===== config.mk =====
export PLATFORM = asap7
export DESIGN_NAME = reg_file_sb
export DESIGN_NICKNAME = d
export VERILOG_FILES = /design/src/rtl/reg_file_pkg.sv /design/src/rtl/reg_scoreboard.sv /design/src/rtl/reg_file_sb.sv
export SDC_FILE = /design/constraint.sdc
export NUM_CORES = 1
export LEC_CHECK = 0
export BUFFER_PORTS_ARGS = -buffer_cell BUFx2_ASAP7_75t_R
export CELL_PAD_IN_SITES_DETAIL_PLACEMENT = 1
export CELL_PAD_IN_SITES_GLOBAL_PLACEMENT = 2
export CORE_ASPECT_RATIO = 1.75
export CORE_MARGIN = 0.5
export CORE_UTILIZATION = 41
export CORNER = TC
export CTS_CLUSTER_DIAMETER = 25
export DETAILED_ROUTE_END_ITERATION = 10
export PLACE_DENSITY = 0.94
export SETUP_SLACK_MARGIN = 15.0
export SYNTH_ARGS = -nofsm -noshare
export SYNTH_HDL_FRONTEND = slang
export SYNTH_SLANG_ARGS = --single-unit

===== constraint.sdc =====
# times in ps, capacitances in fF
create_clock -name CLK -period 245 [get_ports CLK]
set_input_delay 12.25 -clock CLK [delete_from_list [all_inputs] [get_ports CLK]]
set_output_delay 12.25 -clock CLK [all_outputs]
set_load 10 [all_outputs]

===== src/rtl/reg_file_pkg.sv =====
// Shared constants and helpers for the scoreboarded register file.
package reg_file_pkg;

  localparam int DEF_WIDTH = 16;
  localparam int DEF_DEPTH = 8;

  // A write only lands when enabled and not aimed at the hardwired zero register.
  function automatic logic write_qual(input logic we, input logic zero_reg_en,
                                      input logic addr_is_zero);
    return we && !(zero_reg_en && addr_is_zero);
  endfunction

endpackage


===== src/rtl/reg_scoreboard.sv =====
// Per-register pending bits: set by decode when a multi-cycle producer issues,
// cleared by writeback. Two lookup ports plus an any-pending summary.
module reg_scoreboard #(
  parameter int DEPTH    = 8,
  parameter int AW       = 3,
  parameter int ZERO_REG = 1
) (
  input  logic          clk,
  input  logic          rst_n,
  input  logic          clr_en,
  input  logic [AW-1:0] clr_addr,
  input  logic          set_en,
  input  logic [AW-1:0] set_addr,
  input  logic [AW-1:0] look_a,
  input  logic [AW-1:0] look_b,
  output logic          pend_a,
  output logic          pend_b,
  output logic          pend_any
);

  logic [DEPTH-1:0] pend;
  logic [DEPTH-1:0] pend_nxt;
  logic             set_ok;

  // Register 0 never becomes pending when it is hardwired to zero.
  assign set_ok = set_en && !((ZERO_REG != 0) && (set_addr == '0));

  // Clear first, then set, so a new producer issued as the old one retires wins.
  always_comb begin
    pend_nxt = pend;
    if (clr_en) pend_nxt[clr_addr] = 1'b0;
    if (set_ok) pend_nxt[set_addr] = 1'b1;
  end

  // Pending state register.
  always_ff @(posedge clk or negedge rst_n) begin
    if (!rst_n) pend <= '0;
    else        pend <= pend_nxt;
  end

  assign pend_a   = pend[look_a];
  assign pend_b   = pend[look_b];
  assign pend_any = |pend;

endmodule


===== src/rtl/reg_file_sb.sv =====
// Parametrised register file with optional zero register, optional
// write-to-read bypass and a pending scoreboard for decode hazard checks.
module reg_file_sb
  import reg_file_pkg::*;
#(
  parameter  int WIDTH    = DEF_WIDTH,
  parameter  int DEPTH    = DEF_DEPTH,
  parameter  int ZERO_REG = 1,
  parameter  int BYPASS   = 1,
  localparam int AW       = $clog2(DEPTH)
) (
  input  logic             CLK,
  input  logic             RST_N,
  input  logic             RegWrite,
  input  logic [AW-1:0]    writeReg,
  input  logic [WIDTH-1:0] writeValue,
  input  logic [AW-1:0]    srcA,
  input  logic [AW-1:0]    srcB,
  output logic [WIDTH-1:0] ReadA,
  output logic [WIDTH-1:0] ReadB,
  output logic             ValidA,
  output logic             ValidB,
  input  logic             SetPend,
  input  logic [AW-1:0]    pendReg,
  output logic             PendAny
);

  logic [DEPTH-1:0][WIDTH-1:0] regs;
  logic wr_ok;
  logic byp_ok;
  logic hit_a, hit_b;
  logic zero_a, zero_b;
  logic pend_a, pend_b;

  assign wr_ok  = write_qual(RegWrite, ZERO_REG != 0, writeReg == '0);
  // Nothing may be forwarded while reset holds the outputs at their reset values.
  assign byp_ok = (BYPASS != 0) && RST_N && wr_ok;
  assign hit_a  = byp_ok && (writeReg == srcA);
  assign hit_b  = byp_ok && (writeReg == srcB);
  assign zero_a = (ZERO_REG != 0) && (srcA == '0);
  assign zero_b = (ZERO_REG != 0) && (srcB == '0);

  // Storage array; the last write to a register wins.
  always_ff @(posedge CLK or negedge RST_N) begin
    if (!RST_N)     regs <= '0;
    else if (wr_ok) regs[writeReg] <= writeValue;
  end

  // Read muxing: zero register overrides bypass, bypass overrides storage.
  always_comb begin
    ReadA = regs[srcA];
    ReadB = regs[srcB];
    if (hit_a)  ReadA = writeValue;
    if (hit_b)  ReadB = writeValue;
    if (zero_a) ReadA = '0;
    if (zero_b) ReadB = '0;
  end

  reg_scoreboard #(
    .DEPTH   (DEPTH),
    .AW      (AW),
    .ZERO_REG(ZERO_REG)
  ) u_sb (
    .clk     (CLK),
    .rst_n   (RST_N),
    .clr_en  (RegWrite),
    .clr_addr(writeReg),
    .set_en  (SetPend),
    .set_addr(pendReg),
    .look_a  (srcA),
    .look_b  (srcB),
    .pend_a  (pend_a),
    .pend_b  (pend_b),
    .pend_any(PendAny)
  );

  assign ValidA = !pend_a || hit_a || zero_a;
  assign ValidB = !pend_b || hit_b || zero_b;

endmodule


=== After elaboration in Yosys (flattened, before gate mapping) ===
Index checks and enable logic that the tools add are counted.
Widths: inputs -> output; s select.

* Input port bits: 32
* Word-level logic and storage cells: 61
* Register bits after elaboration: 136

* Reduce and logical (&&, ||, !) cells: 20
* Multiplexer cells: 21
* Bitwise operators: 3
* Equality and inequality tests: 2
* Magnitude comparators: 6

{| class="wikitable"
|+ Operator list
! operator !! number
|-
| $bwmux 128 || 1
|-
| $mux 16 || 7
|-
| $bmux 16 s3 || 2
|-
| $demux 16 s3 || 1
|-
| $lt 3x4->1 const B || 4
|-
| $mux 8 || 2
|-
| $logic_not 3->1 || 4
|-
| $and 8x8->8 || 1
|-
| $not 8->8 || 1
|-
| $or 8x8->8 || 1
|-
| $reduce_or 8->1 || 1
|-
| $logic_and 1x1->1 || 7
|-
| $bmux 1 s3 || 2
|-
| $demux 1 s3 || 2
|-
| $eq 3x3->1 || 2
|-
| $ge 3x1->1 const B || 2
|-
| $logic_not 1->1 || 4
|-
| $logic_or 1x1->1 || 4
|-
| $mux 1 || 4
|}

=== Depth between registers and ports, before layout ===
Gate-level depths: netlist of the first run.

* Depth after elaboration: 9
* Gate-level depth with buffers: 7
* Mapped depth without buffers: 4

=== Modules after synthesis ===
A second synthesis of the first run with hierarchy kept.

* Cell total of the unflattened synthesis: 892
* Area total of the unflattened synthesis: 120.212 µm²

{| class="wikitable"
|+ By module, submodules not included
! module !! cells each !! area an instance (µm²) !! times used !! sequential area each (µm²)
|-
| reg_file_sb || 818 || 111.654 || 1 || 42.457
|-
| reg_scoreboard || 74 || 8.558 || 1 || 3.033
|}

=== Worst setup path after synthesis of the first run ===
OpenSTA, ideal clock, no wires.

* Kind: input port to output port
* Start: input srcB[1]
* End: output ReadB[10]
* Path slack: 16.1 ps
* Data arrival time: 216.7 ps
* Cell stages on the path: 6
* Path through: BUFx3 > XNOR2x2 > AND3x4 > AOI22x1 > BUFx6f > AO32x1

* Longest elaborated chain between the ends: 4
* Elaborated cells on any way between the ends: 7

{| class="wikitable"
|+ Ends and longest elaborated chain
! what !! line !! text
|-
| start, declared || reg_file_sb.sv:18 || <nowiki>input logic [AW-1:0] srcB,</nowiki>
|-
| $bmux 16 s3 or $eq 3x3->1 (tied branches) || reg_file_sb.sv:52, reg_file_sb.sv:39 ||
|-
| $mux 16 (not written as such) or $logic_and 1x1->1 (tied branches) || reg_file_sb.sv:52, reg_file_sb.sv:39 ||
|-
| $mux 16 || reg_file_sb.sv:54 || <nowiki>if (hit_b) ReadB = writeValue;</nowiki>
|-
| $mux 16 * || reg_file_sb.sv:56 || <nowiki>if (zero_b) ReadB = '0;</nowiki>
|-
| end, declared || reg_file_sb.sv:20 || <nowiki>output logic [WIDTH-1:0] ReadB,</nowiki>
|}

Every way passes the cells marked *; elsewhere a longest branch is shown, timed or not. The select of a mux whose other input is x is not followed.

=== Final worst setup path of the first run ===
* Start: register regs[119] (netlist name)
* End: output ReadB[7]

* Longest elaborated chain between the ends: 4

{| class="wikitable"
|+ Ends and longest elaborated chain
! what !! line !! text
|-
| start, declared || reg_file_sb.sv:28 || <nowiki>logic [DEPTH-1:0][WIDTH-1:0] regs;</nowiki>
|-
| start signal, assigned by index || reg_file_sb.sv:46 || <nowiki>else if (wr_ok) regs[writeReg] <= writeValue;</nowiki>
|-
| $bmux 16 s3 || reg_file_sb.sv:52 || <nowiki>ReadB = regs[srcB];</nowiki>
|-
| $mux 16 (not written as such) || reg_file_sb.sv:52 ||
|-
| $mux 16 || reg_file_sb.sv:54 ||
|-
| $mux 16 || reg_file_sb.sv:56 ||
|}

No other way between the ends. The select of a mux whose other input is x is not followed.

==> metrics, run 1 <==
Synth top cells by count 122 x NAND2x1, 120 x DFFASRHQNx1, 101 x INVx1, 94 x AO21x1, 70 x OA211x2; tightest hold margin around 11 ps; Worst-path clk slew 12 ps; WL/cell approximately 2.6 um; final setup vio count 35; Synth Warn # 1; final worst path period share 1.25; total power 0.00245 W; top post-synthesis cells by area DFFASRHQNx1 40%, NAND2x1 9.4%, AO21x1 7.2%; # rows slightly above 80; fmax approximately 3300 MHz; register area roughly 45 um2; Arr. time, crit path a little under 300 ps; number of buffers added on ports 66; Avg Cell Area, Syn 0.131 um2; # fillers approximately 1900; clock latency on the worst-skew pair 79 ps; Worst Skew 0 ps; CP delay by family, top compound AO/OA/AOI/OAI gates; unrepaired setup endpoints after global routing true; drt drc 0; Finished Cell Area roughly 150 um2; share of layout cells above drive strength 1 0.374; slowest cell on the critical path DFFASRHQNx1; violated checks setup timing; R2R Setup Slk approximately 80 ps; final hold vios 0; Antenna Cells 0; most frequent cell after synthesis NAND2x1; Cell Area, Synth 114 um2; clock buffer count from CTS 17; Congestion Overflow GR 0; Main synth FF type DFFASRHQNx1; Worst Path Required around 230 ps; GRT Total Usage 0.137; MaxCap Viol Count 0; DRT antenna net count 0; Slew Limit Headroom 0.536; CTS Root Cell BUFx8; Slew @ Worst Pin between 100 and 150 ps; initial drt markers 319; Max clock buf depth 2; Tmin final 305 ps; placed standard-cell area about 130 um2; status complete, but fails checks; Pwr Density approximately 17000 nW/um2; largest net degree at the start of global routing a little under 50; DR pass1 iterations 4; Crit path largest cell delay between 60 and 70 ps; number of global-route vias before repair just over 9000; via count 9878; Peak VDD IR between 7000 and 8000 uV; die area 313 um2; post-synthesis register bit count between 100 and 150; Yosys top cell by area DFFASRHQNx1; critical path cell sequence NAND2x1 > OA211x2 > OR3x1 > AO32x1 > BUFx6f; Die Ht approximately 23 um; ys async rst share 1.00; core area 274 um2; M2 WL 1.08 mm; Synth Instances between 800 and 900; leak pwr 109 nW; Worst Path Buf+Inv 1; Area Overhead vs Synth 29.4%; DR WL M4 roughly 310 um; global-route wire length before repair slightly above 5 mm; CTS tree built; chip width approximately 14 um; Synth top area share 0.401; critical path class flop to output port; multi-input logic area approximately 57 um2; routed wl M3 a little under 2 mm; Clock Sinks between 100 and 150; Setup crit end kind output port; fin worst setup slack -60.3 ps; initial core utilization 0.414; dpl hpwl ~2.2 mm; Pins Over Slew Limit 0; DR vias/cell 7.39; Post-layout nets 1193; CP max FO 3; Total Wirelength ~3.5 mm; GP Congestion 0.569; Ports 67; hold crit path type input pin to flop; Unique masters post-synth 32; Worst setup SP type flop; H-tree Lvls 4; register area share after synthesis 0.401
tightest hold or removal path, delay by kind of cell:
family | cells | cell delay (ps)
AOI/OAI and AO/OA | 1 | 25
buffers and inverters | 2 | 39
and+or+nand+nor | 1 | 25
layout make-up:
type | instances | area share
tie | 120 | 0.0357
timing repair buffer | 227 | 0.151
tap | 162 | 0.0321
multi-input combinational | 573 | 0.391
inverter | 102 | 0.0305
clock buffer | 24 | 0.0454
clock inverter | 8 | 0.00446
sequential | 120 | 0.309
sequential cells by signal, summed over array words and instances (netlist names):
register and count:
regs 112, u_sb.pend 8
power by group:
| part | switching (W) | internal, W |
|---|---|---|
| Clock | 0.000295 | 0.000585 |
| Sequential | 0.000106 | 0.000654 |
| Combinational | 0.000404 | 0.000410 |
cells in the final DEF (no fill, tap or decap), types with 53 or more instances in the layout:
| cell type | instances |
|---|---|
| TIEHIx1 | 120 |
| DFFASRHQNx1 | 120 |
| BUFx3 | 72 |
| OA21x2 | 53 |
| AO21x1 | 94 |
| BUFx2 | 97 |
| INVx1 | 101 |
| NOR2x1 | 65 |
| OA211x2 | 70 |
| BUFx6f | 55 |
| NAND2x1 | 122 |
stage by stage:
step,std cells,utilization,TNS (ps),setup WS (ps)
after global placement,1203,0.472,-65.8,-8.04
after CTS,1330,0.535,-1889,-61.9
final,1336,0.536,-1821,-60.3
after global routing,1336,0.536,-2100,-66.7
after floorplan,988,-,0,16.1
after detailed placement,1203,0.472,-78.1,-10.2
cell families (layout without fill, tap and decap cells):
logic type             after synthesis  after routing  synth area share
AO/OA/AOI/OAI                      293            293             0.282
XOR/XNOR                             6              6           0.00886
buffers and inverters              175            361            0.0930
flip-flops                         120            120             0.401
other                                1            120          0.000385
AND/OR/NAND/NOR                    274            274             0.215
timing repair:
action | 4_1_cts | 5_1_grt
gates cloned | 0 | 0
gates resized for setup | 105 | 0
hold buffers | 68 | 0
setup buffers | 27 | 6
setup endpoints to repair | 35 | 35
hold endpoints to repair | 163 | 0
pin swaps | 96 | 17
worst paths after layout:
path / start / endpoint / depth (start not counted)
worst max-delay path: regs[119] / ReadB[7] / 5
worst min-delay path: RegWrite / regs[116] / 4
worst max register to register: u_sb.pend[6] / u_sb.pend[6] / 4
worst min register to register: u_sb.pend[1] / u_sb.pend[1] / 1
max in group asynchronous: RST_N / regs[60] / 6
min in group asynchronous: RST_N / regs[61] / 5
per-layer routing:
layer / up-vias / track usage / part of all wire
M6: 0 / 0 / 0
M1: 3468 / - / -
M7: - / 0 / 0
M5: 0 / 0.0321 / 0.026
M3: 635 / 0.319 / 0.57
M4: 104 / 0.0247 / 0.090
M2: 5671 / 0.281 / 0.31
No activity file was read; power rests on OpenSTA's default activity.
==> inputs of run 2 (changes only) <==
- ABC_AREA: not set -> 1
- PLACE_DENSITY: 0.94 -> 0.93
==> run 2 against run 1 <==
- the flow still finishes with violations (setup timing)
- clock skew unchanged
- combinational power up 16%
- utilization down 1.3 points
- clock power up 0.5%
- count of clock-buffer cells in the layout up 4
- first-iteration DRC count down 40%
- total power up 6.5%
- global-route usage up 0.56 points
- critical path depth up 1
==> metrics, run 2 <==
dpl hpwl 2.66 mm (+19%); CP max FO 3 (unchanged); global-route wire length before repair 6.03 mm (+17%); most frequent CP cell OAI21x1; MaxCap Viol Count 0 (unchanged); placed standard-cell area 144 um2 (+11%); DR vias/cell 7.20 (-2.6%); Die Ht 24.6 um (+6.8%); Congestion Overflow GR 0 (unchanged); register area share after synthesis 0.349 (-0.0516); DR pass1 iterations 4 (unchanged); Largest register FFs 112 (unchanged); reg2reg end u_sb.pend[6]; Worst-path clk slew 12 ps (about the same); Synth Warn # 1 (unchanged); via count 10700 (+8.6%); fmax 3470 MHz (+5.9%); largest net degree at the start of global routing 61 (+24%); Clock Sinks 120 (unchanged); Avg Cell Area, Syn 0.131 um2 (+0.26%); leak pwr 118 nW (+7.8%); Post-layout nets 1334 (+12%); Worst Path Required 233 ps (about the same); unrepaired setup endpoints after global routing true; GRT Total Usage 0.142 (+0.00558); commonest non-fill, non-tap cell in the layout NOR2x1; largest registers regs x112, u_sb.pend x8; critical register-to-register path startpoint u_sb.pend[6]; number of buffers added on ports 66 (unchanged); violated checks setup timing; CTS tree built; Yosys top cell by area DFFASRHQNx1; initial drt markers 191 (-40%); share of layout cells above drive strength 1 0.283 (-0.0910); CTS Root Cell BUFx8; WL/cell 2.73 um (+5.3%); Peak VDD IR 5120 uV (-28%); Unique masters post-synth 29 (-9.4%); final worst path period share 1.18 (-0.0699); Slew @ Worst Pin 246 ps (+97.8 ps); Area Overhead vs Synth 26.3%; drt drc 0 (unchanged); Total Wirelength 4.06 mm (+17%); Ports 67 (unchanged); Worst Skew 0 ps (unchanged); Max clock buf depth 2 (unchanged); slowest cell on the critical path DFFASRHQNx1; final setup vio count 35 (unchanged); Cell Area, Synth 130 um2 (+15%); Setup crit end ReadA[13]; chip width 14.5 um (+6.6%); final hold vios 0 (unchanged); Main synth FF type DFFASRHQNx1; Worst Setup SP regs[61]; Synth Instances 995 (+14%); R2R Setup Slk 70 ps (-11 ps); # rows 87 (+7.4%); clock latency on the worst-skew pair 79 ps (about the same); DRT antenna net count 0 (unchanged); initial core utilization 0.414 (about the same); Pwr Density 15900 nW/um2 (-4.9%); critical path cell sequence NOR2x1 > OAI21x1 > NAND2x1 > OAI21x1 > OAI21x1 > BUFx6f; Setup crit end kind output port; cell depth of the worst flop-to-flop path 5 (+1); ys async rst share 1.00 (unchanged); die area 356 um2 (+14%); core area 315 um2 (+15%); status complete, but fails checks; fin worst setup slack -43.2 ps (+17.1 ps); post-synthesis register bit count 120 (unchanged); # fillers 2202 (+14%); Finished Cell Area 165 um2 (+12%); Slew Limit Headroom 0.230 (-0.306); Top reg by flops regs; GP Congestion 0.589 (+3.4%); Antenna Cells 0 (unchanged); Crit path largest cell delay 76 ps (+7 ps); total power 0.00261 W (+6.5%); clock buffer count from CTS 17 (unchanged); Tmin final 288 ps (-17.1 ps); top post-synthesis cells by area DFFASRHQNx1 35%, OAI21x1 12%, NOR2x1 11%; Synth top area share 0.349 (-0.0516); most frequent cell after synthesis NOR2x1; most frequent cells in the layout 166 x NOR2x1, 129 x OAI21x1, 120 x DFFASRHQNx1, 120 x TIEHIx1, 104 x BUFx2; Worst setup SP type flop; H-tree Lvls 4 (unchanged); critical path class flop to output port; Arr. time, crit path 276 ps (-17 ps); Pins Over Slew Limit 0 (unchanged); Synth top cells by count 166 x NOR2x1, 129 x OAI21x1, 120 x DFFASRHQNx1, 98 x AO21x1, 92 x AOI21x1; number of global-route vias before repair 10200 (+9.2%); hold crit path type input pin to flop
==> run 2: power by group <==
| group | leakage (nW) | internal, W | switching (W) | total, W |
|---|---|---|---|---|
| clock network | 11.1 | 0.000600 | 0.000285 | 0.000884 |
| registers | 21.6 | 0.000660 | 0.000130 | 0.000790 |
| logic | 85.2 | 0.000424 | 0.000516 | 0.000940 |
| total | 118 | 0.00168 | 0.000931 | 0.00261 |
==> run 2: critical path: cells and delay by family (launching register included) <==
kind | cells | cell delay [ps]
flip-flops | 1 | 76
buffers and inverters | 1 | 27
AO/OA/AOI/OAI | 3 | 47
AND/OR/NAND/NOR | 2 | 42
==> run 2: kinds of logic (layout without fill, tap and decap cells) <==
kind of cell | after synthesis | after routing | share of synthesized area
AO/OA/AOI/OAI | 372 | 372 | 0.306
AND/OR/NAND/NOR | 336 | 336 | 0.249
buffers and inverters | 160 | 361 | 0.0878
XOR/XNOR | 6 | 6 | 0.00783
other | 1 | 120 | 0.000335
flip-flops | 120 | 120 | 0.349
==> run 2: timing repair <==
item,in CTS,in global routing
hold endpoints to repair,240,14
setup buffers,52,15
resized for setup,109,4
pin swaps,52,22
setup endpoints to repair,35,35
hold buffers,70,1
==> run 2: cell type report <==
cell class | instances | area (um2) | share of cell area
inverter | 69 | 3.25 | 0.0197
tap | 174 | 5.07 | 0.0308
clock buffer | 28 | 7.04 | 0.0428
multi-input combinational | 714 | 73.4 | 0.446
sequential | 120 | 45.5 | 0.276
timing repair buffer | 260 | 24.9 | 0.151
clock inverter | 4 | 0.306 | 0.00186
tie | 120 | 5.25 | 0.0319
==> run 2: layer usage <==
layer	share of wire	up-vias	global-route usage	wire, um
M5	0.021	0	0.0317	86
M4	0.095	64	0.0287	384
M7	0	-	0	0
M2	0.30	6190	0.283	1220
M6	0	0	0	0
M3	0.58	703	0.337	2370
M1	-	3770	-	-
==> run 2: worst min path at each step <==
stage | to | start | slack (ps) | depth (start not counted)
after CTS | u_sb.pend[1] | pendReg[2] | 0.5 | 6
after global routing | u_sb.pend[2] | SetPend | 3 | 5
after detailed placement | u_sb.pend[7] | pendReg[0] | 45 | 2
after global placement | u_sb.pend[7] | pendReg[0] | 45 | 2
final | regs[97] | writeValue[1] | 6 | 4
after floorplan | regs[100] | RST_N | -9 | 0
==> run 2: metrics by stage <==
step / worst slack [ps] / utilization / TNS [ps] / instances / hold WS (ps)
2_1_floorplan: 26.0 / - / 0 / 1114 / -8.91
3_3_place_gp: 2.39 / 0.457 / 0 / 1320 / 44.7
3_5_place_dp: -0.313 / 0.457 / -0.313 / 1320 / 45.0
4_1_cts: -47.4 / 0.519 / -1198 / 1474 / 0.475
5_1_grt: -54.5 / 0.524 / -1463 / 1489 / 3.25
6_report: -43.2 / 0.524 / -1099 / 1489 / 5.90
==> inputs of run 3 (changes only) <==
- ABC_AREA: 1 -> not set
- MAX_ROUTING_LAYER: not set -> M5
- PLACE_DENSITY: 0.93 -> 0.94
==> run 3 against run 2 <==
- via count fell by 8.7%
- sequential power down 4.1%
- clock power shrank 2.3%
- final area decreased by 10%
- utilization up 1.5 points
- critical path depth fell by 1
- largest power group is now clock
- the flow still finishes with violations (setup timing)
- setup slack worse by 19 ps
==> metrics, run 3 (same netlist as run 1, synthesis figures left out) <==
status complete, but fails checks; violated checks setup timing; largest net degree at the start of global routing 110 (+80%); Worst Path Buf+Inv 1 (unchanged); Reg power frac 0.309 (+0.007); final hold vios 0 (unchanged); final setup vio count 35 (unchanged); Antenna Cells 0 (unchanged); Crit path largest cell delay 69 ps (-7 ps); Ports 67 (unchanged); unrepaired setup endpoints after global routing true; DR pass1 iterations 4 (unchanged); Congestion Overflow GR 0 (unchanged); commonest non-fill, non-tap cell in the layout NAND2x1; chip width 13.6 um (-6.2%); global-route wire length before repair 5.20 mm (-14%); Slew Limit Headroom 0.416 (+0.186); Pwr Density 16600 nW/um2 (+4.7%); Max clock buf depth 2 (unchanged); # fillers 1968 (-11%); post-layout util 0.539 (+0.0151); via count 9793 (-8.7%); Clock Sinks 120 (unchanged); register area 45.5 um2 (unchanged); GRT Total Usage 0.180 (+0.0376); net switching power 0.000794 W (-15%); final worst path period share 1.25 (+0.0784); Largest register FFs 112 (unchanged); Worst Path Required 233 ps (about the same); Area Overhead vs Synth 30.0%; H-tree Lvls 4 (unchanged); critical path cell sequence NAND2x1 > OA211x2 > OR3x1 > AO32x1 > BUFx6f; Clock power frac 0.352 (+0.014); fin worst setup slack -62.4 ps (-19.2 ps); Setup crit end kind output port; Die Ht 23.0 um (-6.4%); total power 0.00245 W (-6.2%); sw frac 0.324 (-0.0322); Post-Place Setup Slack -9.88 ps (-9.56 ps); core area 274 um2 (-13%); Worst-path clk slew 12 ps (about the same); Worst Skew 0 ps (unchanged); Int Power 0.00166 W (-1.5%); Top reg by flops regs; die area 313 um2 (-12%); tightest hold margin 12.4 ps (+6.52 ps); Peak VDD IR 6190 uV (+21%); number of buffers added on ports 66 (unchanged); DR vias/cell 7.28 (+1.1%); CP max FO 3 (unchanged); CTS Root Cell BUFx8; # rows 81 (-6.9%); dpl hpwl 2.18 mm (-18%); setup TNS -1821 ps (-722 ps); Slew @ Worst Pin 187 ps (-59.4 ps); R2R Setup Slk 81 ps (+11 ps); Tmin final 307 ps (+19.2 ps); MaxCap Viol Count 0 (unchanged); multi-input logic area 57.5 um2 (-22%); Arr. time, crit path 295 ps (+19 ps); hold crit path type input pin to asynchronous set/reset pin; DRT antenna net count 0 (unchanged); most frequent cells in the layout 122 x NAND2x1, 120 x DFFASRHQNx1, 120 x TIEHIx1, 101 x INVx1, 98 x BUFx2; critical path class flop to output port; slowest cell on the critical path DFFASRHQNx1; drt drc 0 (unchanged); Pins Over Slew Limit 0 (unchanged); clock latency on the worst-skew pair 79 ps (about the same); leak pwr 110 nW (-6.6%); CP delay by family, top compound AO/OA/AOI/OAI gates; number of global-route vias before repair 9277 (-8.8%); Post-layout nets 1203 (-9.8%); initial drt markers 256 (+34%); WL/cell 2.57 um (-5.7%); largest registers regs x112, u_sb.pend x8; GP Congestion 0.630 (+7.0%); CTS tree built; clock buffer count from CTS 17 (unchanged); Total Wirelength 3.46 mm (-15%); share of layout cells above drive strength 1 0.379 (+0.0958); fmax 3250 MHz (-6.3%); initial core utilization 0.414 (about the same); Logic pwr share 0.339 (-0.021); Worst setup SP type flop
==> run 3: power groups by stage <==
stage | Clock [W] | Sequential, W | Combinational [W]
after floorplan | 0 | 0.000756 | 0.000564
after global placement | 0 | 0.000770 | 0.000676
after detailed placement | 0 | 0.000770 | 0.000685
after CTS | 0.000869 | 0.000758 | 0.000806
after global routing | 0.000891 | 0.000766 | 0.000860
final | 0.000864 | 0.000758 | 0.000830
==> run 3: cell type report <==
class	instances	area share
flip-flops and latches	120	0.308
well taps	162	0.0320
repair buffers	237	0.156
tie cells	120	0.0356
inverters	102	0.0303
multi-input cells	573	0.389
clock buffers	26	0.0460
clock inverters	5	0.00247
==> run 3: worst min-delay path, delay by kind of cell <==
kind	cells	cell delay, ps
buffers and inverters	5	106
==> run 3: path summary, 6_finish.rpt <==
check,start,to,cells past startpoint
setup / recovery,regs[127],ReadB[15],5
hold / removal,RST_N,regs[123],5
setup reg to reg,u_sb.pend[6],u_sb.pend[6],4
hold reg to reg,regs[36],regs[36],2
max in group asynchronous,RST_N,regs[99],5
min in group CLK,writeValue[7],regs[87],5
==> run 3: timing repair <==
item,in CTS,in global routing
hold endpoints to repair,130,0
gates resized for setup,105,0
setup buffers,33,10
pin swaps,92,19
cloned,0,0
setup endpoints to repair,35,35
hold buffers,67,0
==> run 3: per-stage QoR <==
step           area, um2  instances
2_1_floorplan        119        988
6_report             148       1345
3_3_place_gp         129       1204
5_1_grt              148       1345
4_1_cts              147       1335
3_5_place_dp         129       1204
==> run 3: metal layers <==
metal	vias to the layer above	global-route usage	routed length [um]
M1	3486	-	-
M2	5576	0.281	1080
M3	628	0.317	1960
M4	103	0.0235	300
M5	0	0.0425	117
M6	0	-	0
M7	-	-	0
